### config.mk
export PLATFORM = asap7
export DESIGN_NAME = zhaoling
export DESIGN_NICKNAME = d
export VERILOG_FILES = /design/src/rtl/zhaoling_pkg.sv /design/src/rtl/zhaoling_coin_sel.sv /design/src/rtl/zhaoling.sv
export SDC_FILE = /design/constraint.sdc
export NUM_CORES = 1
export LEC_CHECK = 0
export CORE_MARGIN = 1
export CORE_UTILIZATION = 40
export CORNER = BC
export CTS_CLUSTER_DIAMETER = 20
export DETAILED_ROUTE_END_ITERATION = 16
export DONT_BUFFER_PORTS = 1
export PLACE_DENSITY_LB_ADDON = 0.1
export SLEW_MARGIN = 10
export SYNTH_ARGS = -nofsm -noshare
export SYNTH_HDL_FRONTEND = slang
export SYNTH_SLANG_ARGS = --single-unit
### constraint.sdc
# times in ps, capacitances in fF
create_clock -name clk -period 420 [get_ports clk]
set_input_delay 63 -clock clk [delete_from_list [all_inputs] [get_ports clk]]
set_output_delay 63 -clock clk [all_outputs]
set_load 1 [all_outputs]
### src/rtl/zhaoling_pkg.sv
// zhaoling_pkg: denominations, FSM state encoding and one-hot coin select for the change dispenser.
// The GAP state exists only when ZHAOLING_GAP_EN is defined.
package zhaoling_pkg;
   localparam logic [7:0] DEN50 = 8'd50;
   localparam logic [7:0] DEN10 = 8'd10;
   localparam logic [7:0] DEN5  = 8'd5;
   localparam logic [7:0] DEN1  = 8'd1;
`ifdef ZHAOLING_GAP_EN
   typedef enum logic [1:0] {IDLE, PAY, GAP} state_t;
`else
   typedef enum logic [1:0] {IDLE, PAY} state_t;
`endif
   typedef struct packed {
      logic c50;
      logic c10;
      logic c5;
      logic c1;
   } coin_t;
endpackage

### src/rtl/zhaoling_coin_sel.sv
// zhaoling_coin_sel: greedy pick of the largest coin not exceeding rem, and the remainder after paying it.
module zhaoling_coin_sel
   import zhaoling_pkg::*;
(
   input  logic [7:0] rem_i,
   output coin_t      sel_o,
   output logic [7:0] rem_nxt_o
);
   assign sel_o = rem_i >= DEN50 ? coin_t'(4'b1000) :
                  rem_i >= DEN10 ? coin_t'(4'b0100) :
                  rem_i >= DEN5  ? coin_t'(4'b0010) :
                  rem_i >= DEN1  ? coin_t'(4'b0001) : coin_t'(4'b0000);
   // subtrahend is zero whenever no coin fits, so rem never underflows
   assign rem_nxt_o = rem_i - (sel_o.c50 ? DEN50 : sel_o.c10 ? DEN10 :
                               sel_o.c5 ? DEN5 : sel_o.c1 ? DEN1 : 8'd0);
endmodule

### src/rtl/zhaoling.sv
// zhaoling: change-dispense controller paying out a loaded amount as 50/10/5/1 single-cycle pulses.
// Define ZHAOLING_GAP_EN to insert a low GAP cycle after every pulse.
module zhaoling
   import zhaoling_pkg::*;
(
   input  logic       clk,
   input  logic       rst,
   input  logic       shift,
   input  logic [7:0] money,
   output logic       qian1,
   output logic       qian5,
   output logic       qian10,
   output logic       qian50
);
   state_t     state_q, state_d;
   logic [7:0] rem_q, rem_d, rem_nxt;
   coin_t      coin_q, coin_d, sel;

   zhaoling_coin_sel u_sel (
      .rem_i     (rem_q),
      .sel_o     (sel),
      .rem_nxt_o (rem_nxt)
   );

   always_ff @(posedge clk) begin
      if (!rst) begin
         state_q <= IDLE;
         rem_q   <= '0;
         coin_q  <= '0;
      end else begin
         state_q <= state_d;
         rem_q   <= rem_d;
         coin_q  <= coin_d;
      end
   end

   always_comb begin
      state_d = state_q;
      rem_d   = rem_q;
      coin_d  = '0;
      case (state_q)
         IDLE: if (shift) begin
            rem_d   = money;
            state_d = PAY;
         end
         PAY: if (rem_q == '0) state_d = IDLE;
         else begin
            coin_d = sel;
            rem_d  = rem_nxt;
`ifdef ZHAOLING_GAP_EN
            state_d = GAP;
`endif
         end
`ifdef ZHAOLING_GAP_EN
         GAP: state_d = PAY;
`endif
         default: state_d = IDLE;
      endcase
   end

   assign qian50 = coin_q.c50;
   assign qian10 = coin_q.c10;
   assign qian5  = coin_q.c5;
   assign qian1  = coin_q.c1;
endmodule

* Word level (Yosys, flattened, before mapping) *
Cells that the tools add are included.

operators by class
  equality and inequality tests = 4
  mux-type cells = 14
  order comparisons = 4
  reduce and logical (&&, ||, !) cells = 6
  div/mod/pow operators = 0
  $add $sub $neg = 1
  bitwise operators = 2
  multipliers = 0
  shift-type cells = 0

operators by type and width
  kind                                                  number
  two-way mux 8 bit                                     5
  one-hot mux 8 bit (2 select lines)                    1
  two-way mux 4 bit                                     3
  >= comparator 8 x 1 -> 1 bit (second input constant)  1
  >= comparator 8 x 3 -> 1 bit (second input constant)  1
  >= comparator 8 x 4 -> 1 bit (second input constant)  1
  >= comparator 8 x 6 -> 1 bit (second input constant)  1
  zero test 8 bit                                       1
  subtractor 8 bit                                      1
  != test 2 bit (second input constant)                 3
  two-way mux 2 bit                                     2
  one-hot mux 2 bit (2 select lines)                    1
  AND reduction 3 bit                                   1
  OR reduction 3 bit                                    1
  == test 2 x 1 -> 1 bit (second input constant)        1
  zero test 2 bit                                       1
  two-way mux 1 bit                                     2
  NOT 1 bit                                             2
  AND reduction 2 bit                                   1
  nonzero test 2 bit                                    1

storage, ports and cells
  input port bits = 11
  memory bits (read-only) = 0
  RAM bits = 0
  memories kept = 0
  bits in registers = 14
  latch bits = 0
  word-level logic and storage cells = 37
  output and inout bits = 4

* Depth between registers and ports, before layout *
Gate-level depths: netlist of the first run.

  word-level depth = 12
  mapped depth = 10

* Hierarchy *
Synthesis of the first run repeated with hierarchy kept, for this count alone.

second synthesis, totals
  cell total of the unflattened synthesis = 125
  area, all modules = 14.099 µm²

by module, submodules not included
  module             times used  cells an instance  area each (µm²)
  zhaoling           1           65                 8.150
  zhaoling_coin_sel  1           60                 5.949

* Worst setup path after synthesis of the first run *
No wires, ideal clock.

  path type = flip-flop to flip-flop
  from = register rem_q[6]
  to = register rem_q[4]
  data arrival time = 246.3 ps
  slack = 158.5 ps
  setup time = 15.2 ps
  stages on the path, launching flop included = 10
  cell sequence = DFFHQNx1 -> AND4x2 -> NAND2x1 -> OR3x1 -> FAx1 -> AND4x1 -> OA22x2 -> OA21x2 -> OA31x2 -> OA211x2

between the ends
  cells in the longest elaborated chain, start to end = 12
  elaborated cells on any way between the ends = 18
  classes of those cells = add/sub (1); order compare (4); eq/ne (1); mux (10); reduce/logical (2)

RTL lines
  item                                RTL line                 source
  start, declared                     zhaoling.sv:16           logic [7:0] rem_q, rem_d, rem_nxt;
  start signal, assigned              zhaoling.sv:32           rem_q <= rem_d;
  >= comparator 8 x 1 -> 1 bit        zhaoling_coin_sel.sv:12  rem_i >= DEN1 ? coin_t'(4'b0001) : coin_t'(4'b0000);
  two-way mux 1 bit                   zhaoling_coin_sel.sv:12
  two-way mux 4 bit                   zhaoling_coin_sel.sv:11  rem_i >= DEN5 ? coin_t'(4'b0010) :
  two-way mux 4 bit                   zhaoling_coin_sel.sv:10  rem_i >= DEN10 ? coin_t'(4'b0100) :
  two-way mux 4 bit                   zhaoling_coin_sel.sv:9   assign sel_o = rem_i >= DEN50 ? coin_t'(4'b1000) :
  two-way mux 1 bit                   zhaoling_coin_sel.sv:15  sel_o.c5 ? DEN5 : sel_o.c1 ? DEN1 : 8'd0);
  two-way mux 8 bit                   zhaoling_coin_sel.sv:15
  two-way mux 8 bit (2 in series)     zhaoling_coin_sel.sv:14  assign rem_nxt_o = rem_i - (sel_o.c50 ? DEN50 : sel_o.c10 ? DEN10 :
  subtractor 8 bit                    zhaoling_coin_sel.sv:14
  two-way mux 8 bit                   zhaoling.sv:46           PAY: if (rem_q == '0) state_d = IDLE;
  one-hot mux 8 bit (2 select lines)  zhaoling.sv:41           case (state_q)

Several ways; a longest one is shown, not always the timed one. The select of a mux whose other input is x is not followed.
A chain may end at the register's enable or synchronous reset.

* Worst setup path in the final report of the first run *
  from = register rem_q[4]
  to = register rem_q[4]

The elaborated chain is that of the path after synthesis.

==> results of run 1 <==
-- state kept, by name, indices dropped and copies added (netlist names) --
name	flops
qian10	1
qian50	1
qian5	1
state_q	1
qian1	1
rem_q	8
-- cells in the mapped netlist (all sizes together) (2+ instances only) --
master  instances  area (sq um)
AND4            4        0.4228
XNOR2           2        0.3208
OR2             2        0.1750
NOR2            5        0.4374
AO32            4        0.4666
OA22            2        0.2916
AND2            6        0.5249
AO21            6        0.5249
XOR2            3        0.4811
OA211          12         1.400
AND5            2        0.2333
OA21            8        0.8165
INV            14        0.6124
AND3            6        0.5249
NAND2          13         1.137
OR3             3        0.2770
DFFHQN         13         3.791
BUF             9        0.7436
OR4             2        0.2041
-- layout make-up --
class | instances | area [sq um]
inverters | 14 | 0.6124
clock buffers | 4 | 0.2916
multi-input cells | 88 | 9.492
fillers | 197 | 20.14
well taps | 44 | 1.283
flip-flops and latches | 13 | 3.791
-- layer usage --
metal	track usage, %	up-vias
M7	0	-
M6	0	0
M5	2.049	0
M4	2.329	10
M3	11.02	62
M2	12.68	553
M1	-	427
-- cell families after synthesis --
logic type,count (synthesis),synth area share [%]
AND/OR/NAND/NOR,45,29.08
AO/OA/AOI/OAI,37,28.88
buffers and inverters,23,9.263
flip-flops,13,25.90
XOR/XNOR,5,5.478
adder cells (fa/ha/maj),1,1.394
-- power by group through the flow --
stage	registers (uW)	clock network [uW]	logic (uW)
2_1_floorplan	60.7	0	115
3_3_place_gp	71.7	0	109
3_5_place_dp	71.4	0	108
4_1_cts	69.7	29.9	109
5_1_grt	70.4	31.4	113
6_report	69.8	28.9	109
-- cells in the final DEF (no fill, tap or decap), types with 2 or more instances in the layout --
cell type	netlist	final
INVx1	14	14
NAND2x1	13	13
DFFHQNx1	13	13
OA211x2	12	12
OA21x2	8	8
AO21x1	6	6
AND3x1	6	6
AND2x2	6	6
NOR2x1	5	5
AO32x1	4	4
BUFx2	7	4
AND4x1	3	3
XOR2x2	3	3
OR3x1	2	2
XNOR2x2	2	2
OA22x2	2	2
OR2x2	2	2
OR4x1	2	2
AND5x1	2	2
-- metrics by stage --
step / cells / hold WS, ps / area [sq um]
after CTS: 163 / 27.35 / 15.47
final: 163 / 28.55 / 15.47
after floorplan: 124 / 52.46 / 14.64
after global placement: 159 / 58.06 / 15.18
after global routing: 163 / 26.65 / 15.47
after detailed placement: 159 / 57.82 / 15.18
-- worst max-delay path by stage --
stage / depth (start not counted) / slack, ps / to
floorplan: 9 / 159 / rem_q[4]
detailed placement: 9 / 136 / rem_q[4]
global placement: 9 / 140 / rem_q[4]
finish: 9 / 138 / rem_q[4]
CTS: 9 / 140 / rem_q[4]
global route: 9 / 130 / rem_q[4]
-- critical path, stage by stage, from the launching register on --
cell and delay [ps]:
DFFHQNx1 64, AND4x2 41, NAND2x1 12, OR3x1 27
FAx1 27, AND4x1 27, OA22x2 22, OA21x2 19
OA31x2 18, OA211x2 18
==> results.yml, run 1 <==
run_status:
  status: "finished, final reports clean"
critical_path:
  regToRegEndpoint: "rem_q[4]"
  r2r_cells: 9
  start_kind: "flip-flop"
  cp_max_fo: 11
  rrSetupSlack_ps: 138
  critPathArrivalTime_ps: 308
  r2r-start: "rem_q[4]"
  crit_required_ps: 446
  endpoint_kind: "flip-flop"
  worst-setup-path-type: "flip-flop to flip-flop"
  crit_start: "rem_q[4]"
clock_network:
  ctsHoldBuffers: 0
  cts-root-buf: "BUFx2"
  insertion_delay_ps: 32
  clock_sinks: 13
  cts_buffers: 3
  cts_setup_buffers: 0
  ctsLongestPathBuffers: 2
  cts_resized: 0
  cts_tree: "done"
  cts_max_level: 1
  path_clk_slew_ps: 19
sta:
  final_hold_viol_count: 0
  worst_pin_slew_ps: 102.2
  setup_tns_ps: 0
  rsz0062_at_grt: "false"
  min_period_ps: 281.7
  setup_violations: 0
  period_share_pct: 67.06
  skew_ps: 2.091
  max_freq_mhz: 3550
  layout_setup_ws_ps: 138.3
  finalMaxSlewViolations: 0
  slew_headroom_pct: 68.05
placed_design:
  hpwl_um: 215.9
  place.gp.congestion: 0.4909
  port_buffers: 0
  dp_slack_ps: 135.5
power_and_ir_drop:
  p_per_area_mw_per_mm2: 13440
  seqPwrFrac_pct: 33.6
  switching_share_pct: 37.83
  p_clk_share_pct: 13.9
  ir_drop_mv: 2.489
  cellLeakagePower_uw: 0.009110
  power.internal_uw: 129.2
  p_sw_uw: 78.63
  p_total_uw: 207.8
  p_comb_share_pct: 52.5
grt:
  grt-ovfl-total: 0
  grt_pass1_vias: 968
  grt_pass1_wl_um: 470
  grt_start_max_net_pins: 17
  grt_util_all_layers_pct: 5.744
drt:
  wirelength_um: 289
  drt_iter0_drc: 43
  vias: 1052
  wl_per_cell_um: 1.773
  vias_per_cell: 6.454
  ant_nets: 0
  drc_errors: 0
  m4WireLength_um: 26
  firstDrtPassIters: 3
  dr.max_layer_used: "M5"
  wl_m3_um: 140
  m2_length_um: 115
yosys:
  ys_ff_latch: 13
  synth.avg_cell_area_sq_um: 0.1180
  synth_nets: 136
  syn_inst: 124
  async_flop_share_pct: 0
  ys_seq_area_share_pct: 25.90
  synth_area_sq_um: 14.64
  synth.distinct_cells: 31
  yosys_warnings: 1
  synth_flop_cell: "DFFHQNx1"
floorplan:
  dieHeight_um: 8.049
  io_pins: 15
  dieArea_sq_um: 64.79
  std_cell_rows: 22
  die_x_um: 8.049
  core_area_sq_um: 35.60
  start_util_pct: 41.11
min_path:
  hold_depth: 1
  min_path_type: "primary input to flip-flop"
  whs_endpoint: "qian50"
  hp-start: "rst"
layout:
  drive_gt1_share_pct: 35.29
  fin_util_pct: 43.45
  insertedDiodeCount: 0
  area_growth_pct: 5.680
  nNetsFinal: 132
run:
  drv_cap: 0
Power figures use the tool's default switching activity.
==> run 2: changes to the inputs <==
Settings changed: ABC_AREA set to 1.
Clock period 420 ps to 230 ps, I/O delays scaled along.
==> run 2 against run 1 <==
The flow now finishes with violations (setup timing). Clock-buffer cell count is the same. Utilization is 11 points higher. Clock skew down 0.28 ps. Register-to-register slack worse by 140 ps. Critical path type unchanged.
==> results.yml, run 2 <==
power_and_ir_drop:
  power.internal_uw: 314.1
  seqPwrFrac_pct: 20.9
  ir_drop_mv: 6.145
  p_comb_share_pct: 69.5
  switching_share_pct: 43.47
  cellLeakagePower_uw: 0.01282
  p_sw_uw: 241.6
  p_clk_share_pct: 9.6
  p_per_area_mw_per_mm2: 27540
yosys:
  synth_flop_cell: "DFFHQNx1"
  ys_ff_latch: 13
  async_flop_share_pct: 0
  yosys-top-cells-area: "DFFHQNx1, AOI21x1, NOR2x1, AO21x1, OAI21x1"
  yosysMostFrequentCell: "INVx1"
  yosys_warnings: 1
  synth_area_sq_um: 15.63
  synth_nets: 141
  synth.distinct_cells: 24
  synth_top_cell_area_share_pct: 24.25
  syn_inst: 129
  yosys-top-cells-count: "INVx1, AOI21x1, DFFHQNx1, NOR2x1, AO21x1"
  ys_seq_area_share_pct: 24.25
  synth.avg_cell_area_sq_um: 0.1212
  yosys.area.top_type: "DFFHQNx1"
layout:
  layout_common_cells: "BUFx3, INVx1, AOI21x1"
  fin_area_sq_um: 20.18
  area_growth_pct: 29.10
  finalNonFillerCells: 210
  largest_register_ffs: 8
  nNetsFinal: 179
  insertedDiodeCount: 0
  top_register: "rem_q"
  final_common_cell: "BUFx3"
  fillers: 188
  drive_gt1_share_pct: 43.98
critical_path:
  start_kind: "flip-flop"
  slowest_delay_ps: 50
  r2r_cells: 11
  critical_path_depth: 11
  crit_required_ps: 253
  slowest_stage: "DFFHQNx1"
  cp_max_fo: 3
  critical_path.top_delay_family: "simple AND/OR/NAND/NOR gates"
  critPathArrivalTime_ps: 255
  worst-setup-path-type: "flip-flop to flip-flop"
  crit_buf_inv: 2
  crit_path_cell_trace: "BUFx3 -> AND2x4 -> NAND2x2 -> NAND3x1 -> FAx1 -> INVx1 -> AOI211x1 -> NOR2x1 -> XNOR2x2 -> OAI22x1 -> AOI21x1"
  rrSetupSlack_ps: -2
  endpoint_kind: "flip-flop"
drt:
  ant_nets: 0
  drt_iter0_drc: 5
  vias_per_cell: 5.676
  wl_per_cell_um: 1.505
  vias: 1192
  wirelength_um: 316
  drc_errors: 0
  firstDrtPassIters: 4
grt:
  gr-usage-m4_pct: 2.150
  grt_start_max_net_pins: 12
  grt-ovfl-total: 0
  grt_pass1_vias: 1136
  grt_util_all_layers_pct: 6.061
  grt_busiest_layer: "M3"
  grt_pass1_wl_um: 513
  m2_usage_pct: 12.69
  grtUsagem3_pct: 12.79
placed_design:
  port_buffers: 0
  place.gp.congestion: 0.4965
  dp_cells: 194
  placed_cell_area_sq_um: 18.74
  hpwl_um: 248.4
clock_network:
  cts_buffers: 3
  path_clk_slew_ps: 19
  insertion_delay_ps: 32
  cts_max_level: 1
  clock_sinks: 13
  ctsLongestPathBuffers: 2
  cts-root-buf: "BUFx2"
  cts_tree: "done"
sta:
  final_hold_viol_count: 0
  period_share_pct: 100.7
  max_freq_mhz: 4319
  slew_headroom_pct: 87.90
  rsz0062_at_grt: "true"
  layout_setup_ws_ps: -1.533
  setup_violations: 1
  setup_tns_ps: -1.533
  min_period_ps: 231.5
  skew_ps: 1.808
  worst_pin_slew_ps: 38.73
  finalMaxSlewViolations: 0
floorplan:
  dieHeight_um: 8.250
  core_area_sq_um: 36.89
  start_util_pct: 42.37
  dieArea_sq_um: 68.06
  io_pins: 15
  die_x_um: 8.250
  std_cell_rows: 22
run:
  drv_cap: 0
run_status:
  status: "complete, but fails checks"
  violations: "setup timing"
min_path:
  min_path_type: "primary input to flip-flop"
  hold_depth: 1
==> run 2: cell count changes in the layout (fill, tap and decap cells not counted), sizes merged, moves of 5 or more <==
cell / before / now
AOI21: 1 / 15
BUF: 4 / 40
OAI21: 1 / 7
NOR2: 5 / 14
INV: 14 / 19
OA211: 12 / 0
==> run 2: final timing paths <==
kind | startpoint | to
max reg2reg | rem_q[2] | rem_q[4]
min reg2reg | state_q[0] | rem_q[6]
max | rem_q[2] | rem_q[4]
min | rst | rem_q[2]
==> run 2: timing repair <==
item | in CTS | in global routing
hold endpoints to repair | 1 | 0
resized for setup | 0 | 1
hold buffers | 1 | 0
setup endpoints to repair | 1 | 5
setup buffers | 4 | 7
pin swaps | 6 | 3
==> run 2: cell families after synthesis <==
family,count (synthesis),synth area share [%]
and+or+nand+nor,48,33.12
AOI/OAI and AO/OA,43,30.88
buffers and inverters,22,8.396
DFF,13,24.25
xor gates and xnor gates,2,2.052
adders and majority gates,1,1.306
==> run 2: worst reg2reg max path, delay by kind of cell (launching register included) <==
family / cells / stage delay, ps
simple gates: 4 / 63
compound gates: 3 / 35
xor+xnor: 1 / 26
buf+inv: 2 / 30
flops: 1 / 50
fa+ha+maj: 1 / 20
==> run 2: layer usage <==
metal	wire (um)	up-vias
M7	0	-
M6	0	0
M5	9	0
M4	26	14
M3	160	51
M2	120	633
M1	-	494
==> run 2: cell type report <==
| cell class | instances | area, sq um | area share, % |
|---|---|---|---|
| multi-input cells | 94 | 10.59 | 52.46 |
| clock buffers | 4 | 0.2916 | 1.445 |
| well taps | 44 | 1.283 | 6.358 |
| flip-flops and latches | 13 | 3.835 | 19.00 |
| repair buffers | 36 | 3.310 | 16.40 |
| inverters | 19 | 0.8748 | 4.335 |
==> run 2: power by group through the flow <==
stage | Sequential, uW | Combinational [uW] | Clock (uW)
final | 116 | 386 | 53.4
after global routing | 117 | 401 | 56.9
after CTS | 116 | 365 | 55.0
after detailed placement | 120 | 352 | 0
after global placement | 120 | 351 | 0
after floorplan | 122 | 268 | 0
==> run 2: through the flow <==
step           hold slack, ps  setup WS (ps)  utilization (%)  power, uW
5_1_grt                0.2537         -7.025            54.70      574.9
2_1_floorplan           34.63         -31.09                -      389.7
3_3_place_gp            36.27         -1.901            50.79      470.5
4_1_cts                0.3185         0.1821            52.89      536.2
3_5_place_dp            35.75         -2.886            50.79      471.9
6_report                1.732         -1.533            54.70      555.7
==> run 3: changes to the inputs <==
Settings changed: ABC_AREA 1 to unset, HOLD_SLACK_MARGIN set to 12.0.
==> run 3 against run 2 <==
The flow still finishes with violations (setup timing). Power down 24%. Cell count shrank 8.6%. Global-route usage grew 0.17 points. Die area down 4.8%. Via count up 2.2%. Clock-buffer cell count did not move. Routed wire length grew 2.5%. Largest power group unchanged. Highest routed layer unchanged.
==> results.yml, run 3 (synthesis results as in run 1) <==
run_status:
  status: "complete, but fails checks"
  violations: "setup timing"
layout:
  drive_gt1_share_pct: 50.68
  area_growth_pct: 22.71
  largest_register_ffs: 8
  nNetsFinal: 161
  fillers: 192
  top_register: "rem_q"
  finalNonFillerCells: 192
  layout_common_cells: "BUFx3, BUFx2, INVx1"
  insertedDiodeCount: 0
  fin_util_pct: 50.45
  final_common_cell: "BUFx3"
placed_design:
  port_buffers: 0
  place.gp.congestion: 0.4934
  hpwl_um: 238.3
  dp_cells: 174
drt:
  m2_length_um: 126
  vias_per_cell: 6.344
  firstDrtPassIters: 4
  dr.max_layer_used: "M5"
  m4WireLength_um: 24
  drt_iter0_drc: 13
  wl_per_cell_um: 1.688
  vias: 1218
  wl_m3_um: 166
  drc_errors: 0
  wirelength_um: 324
  ant_nets: 0
critical_path:
  regToRegEndpoint: "rem_q[4]"
  rrSetupSlack_ps: -12
  worst-setup-path-type: "flip-flop to flip-flop"
  endpoint_kind: "flip-flop"
  crit_required_ps: 255
  r2r_cells: 9
  start_kind: "flip-flop"
  cp_max_fo: 4
  r2r-start: "rem_q[6]"
  critPathArrivalTime_ps: 268
floorplan:
  start_util_pct: 41.11
  die_x_um: 8.049
  dieArea_sq_um: 64.79
  core_area_sq_um: 35.60
  io_pins: 15
  std_cell_rows: 22
  dieHeight_um: 8.049
power_and_ir_drop:
  p_per_area_mw_per_mm2: 23580
  cellLeakagePower_uw: 0.01157
  ir_drop_mv: 4.685
clock_network:
  path_clk_slew_ps: 18
  clock_sinks: 13
  ctsLongestPathBuffers: 2
  cts-root-buf: "BUFx2"
  cts_buffers: 3
  cts_max_level: 1
  cts_tree: "done"
  insertion_delay_ps: 31
sta:
  period_share_pct: 105.2
  setup_violations: 3
  skew_ps: 1.980
  worst_pin_slew_ps: 44.00
  rsz0062_at_grt: "true"
  slew_headroom_pct: 86.25
  min_period_ps: 242.0
  layout_setup_ws_ps: -12.04
  final_hold_viol_count: 0
  finalMaxSlewViolations: 0
  max_freq_mhz: 4132
min_path:
  min_path_type: "primary input to flip-flop"
  hold_depth: 3
  whs_endpoint: "rem_q[6]"
  hp-start: "rst"
grt:
  grt_pass1_vias: 1129
  grt_pass1_wl_um: 518
  grt_util_all_layers_pct: 6.230
  grt-ovfl-total: 0
  grt_start_max_net_pins: 16
run:
  drv_cap: 0
==> run 3: cell types whose count changed in the layout (fill, tap and decap cells not counted), moves of 4 or more <==
| cell | delta |
|---|---|
| NAND2x2 | -4 |
| NOR2x1 | -6 |
| OAI21x1 | -6 |
| AOI21x1 | -14 |
| AO21x1 | -5 |
| BUFx2 | +9 |
| AO32x1 | +4 |
| BUFx3 | -13 |
| OA211x2 | +12 |
| NAND3x1 | -4 |
==> run 3: worst max-delay path by stage <==
| stage | start | endpoint | slack, ps | cells after the start |
|---|---|---|---|---|
| final | rem_q[6] | rem_q[4] | -12 | 9 |
| after global routing | rem_q[6] | rem_q[4] | -19 | 9 |
| after CTS | rem_q[2] | rem_q[6] | -13 | 9 |
| after detailed placement | rem_q[6] | rem_q[4] | -17 | 9 |
| after global placement | rem_q[6] | rem_q[4] | -13 | 9 |
| after floorplan | rem_q[5] | rem_q[4] | -28 | 10 |
==> run 3: worst max-delay path, cell delays in order (launching register included) <==
cell and delay (ps):
DFFHQNx2 43, AND4x2 31, NAND2x2 9, OR3x1 26, FAx1 26, AND4x1 25, OA22x2 21, OA21x2 18
OA31x2 18, OA211x2 18
==> run 3: area by class of cell <==
type / count / area, sq um / share of cell area, %
flip-flops and latches: 13 / 3.805 / 21.19
repair buffers: 29 / 2.391 / 13.31
multi-input cells: 88 / 9.564 / 53.25
well taps: 44 / 1.283 / 7.143
inverters: 14 / 0.6269 / 3.490
clock buffers: 4 / 0.2916 / 1.623
==> run 3: power breakdown <==
part / internal [uW] / switching, uW / total (uW)
logic: 143 / 117 / 260
clock network: 23.2 / 30.2 / 53.4
registers: 102 / 7.27 / 110
total: 269 / 155 / 424
==> run 3: timing repair <==
action | CTS | global route
setup endpoints to repair | 3 | 3
resized for setup | 0 | 0
pin swaps | 2 | 1
hold endpoints to repair | 7 | 1
setup buffers | 2 | 2
hold buffers | 9 | 1
==> run 3: through the flow <==
| stage | instance area [sq um] | setup WS [ps] | setup TNS, ps | total power [uW] | hold slack [ps] |
|---|---|---|---|---|---|
| finish | 17.96 | -12.04 | -35.30 | 423.5 | 13.75 |
| global route | 17.96 | -19.06 | -54.11 | 435.3 | 13.07 |
| global placement | 16.59 | -13.43 | -30.19 | 357.5 | 35.37 |
| CTS | 17.71 | -12.67 | -37.92 | 418.3 | 12.33 |
| floorplan | 14.74 | -28.44 | -62.62 | 324.9 | 38.20 |
| detailed placement | 16.59 | -17.03 | -39.84 | 357.7 | 35.38 |
==> run 3: layer usage <==
metal,track usage [%],vias to the layer above
M2,13.69,663
M5,1.851,0
M6,0,0
M1,-,485
M7,0,-
M4,1.888,9
M3,12.77,61
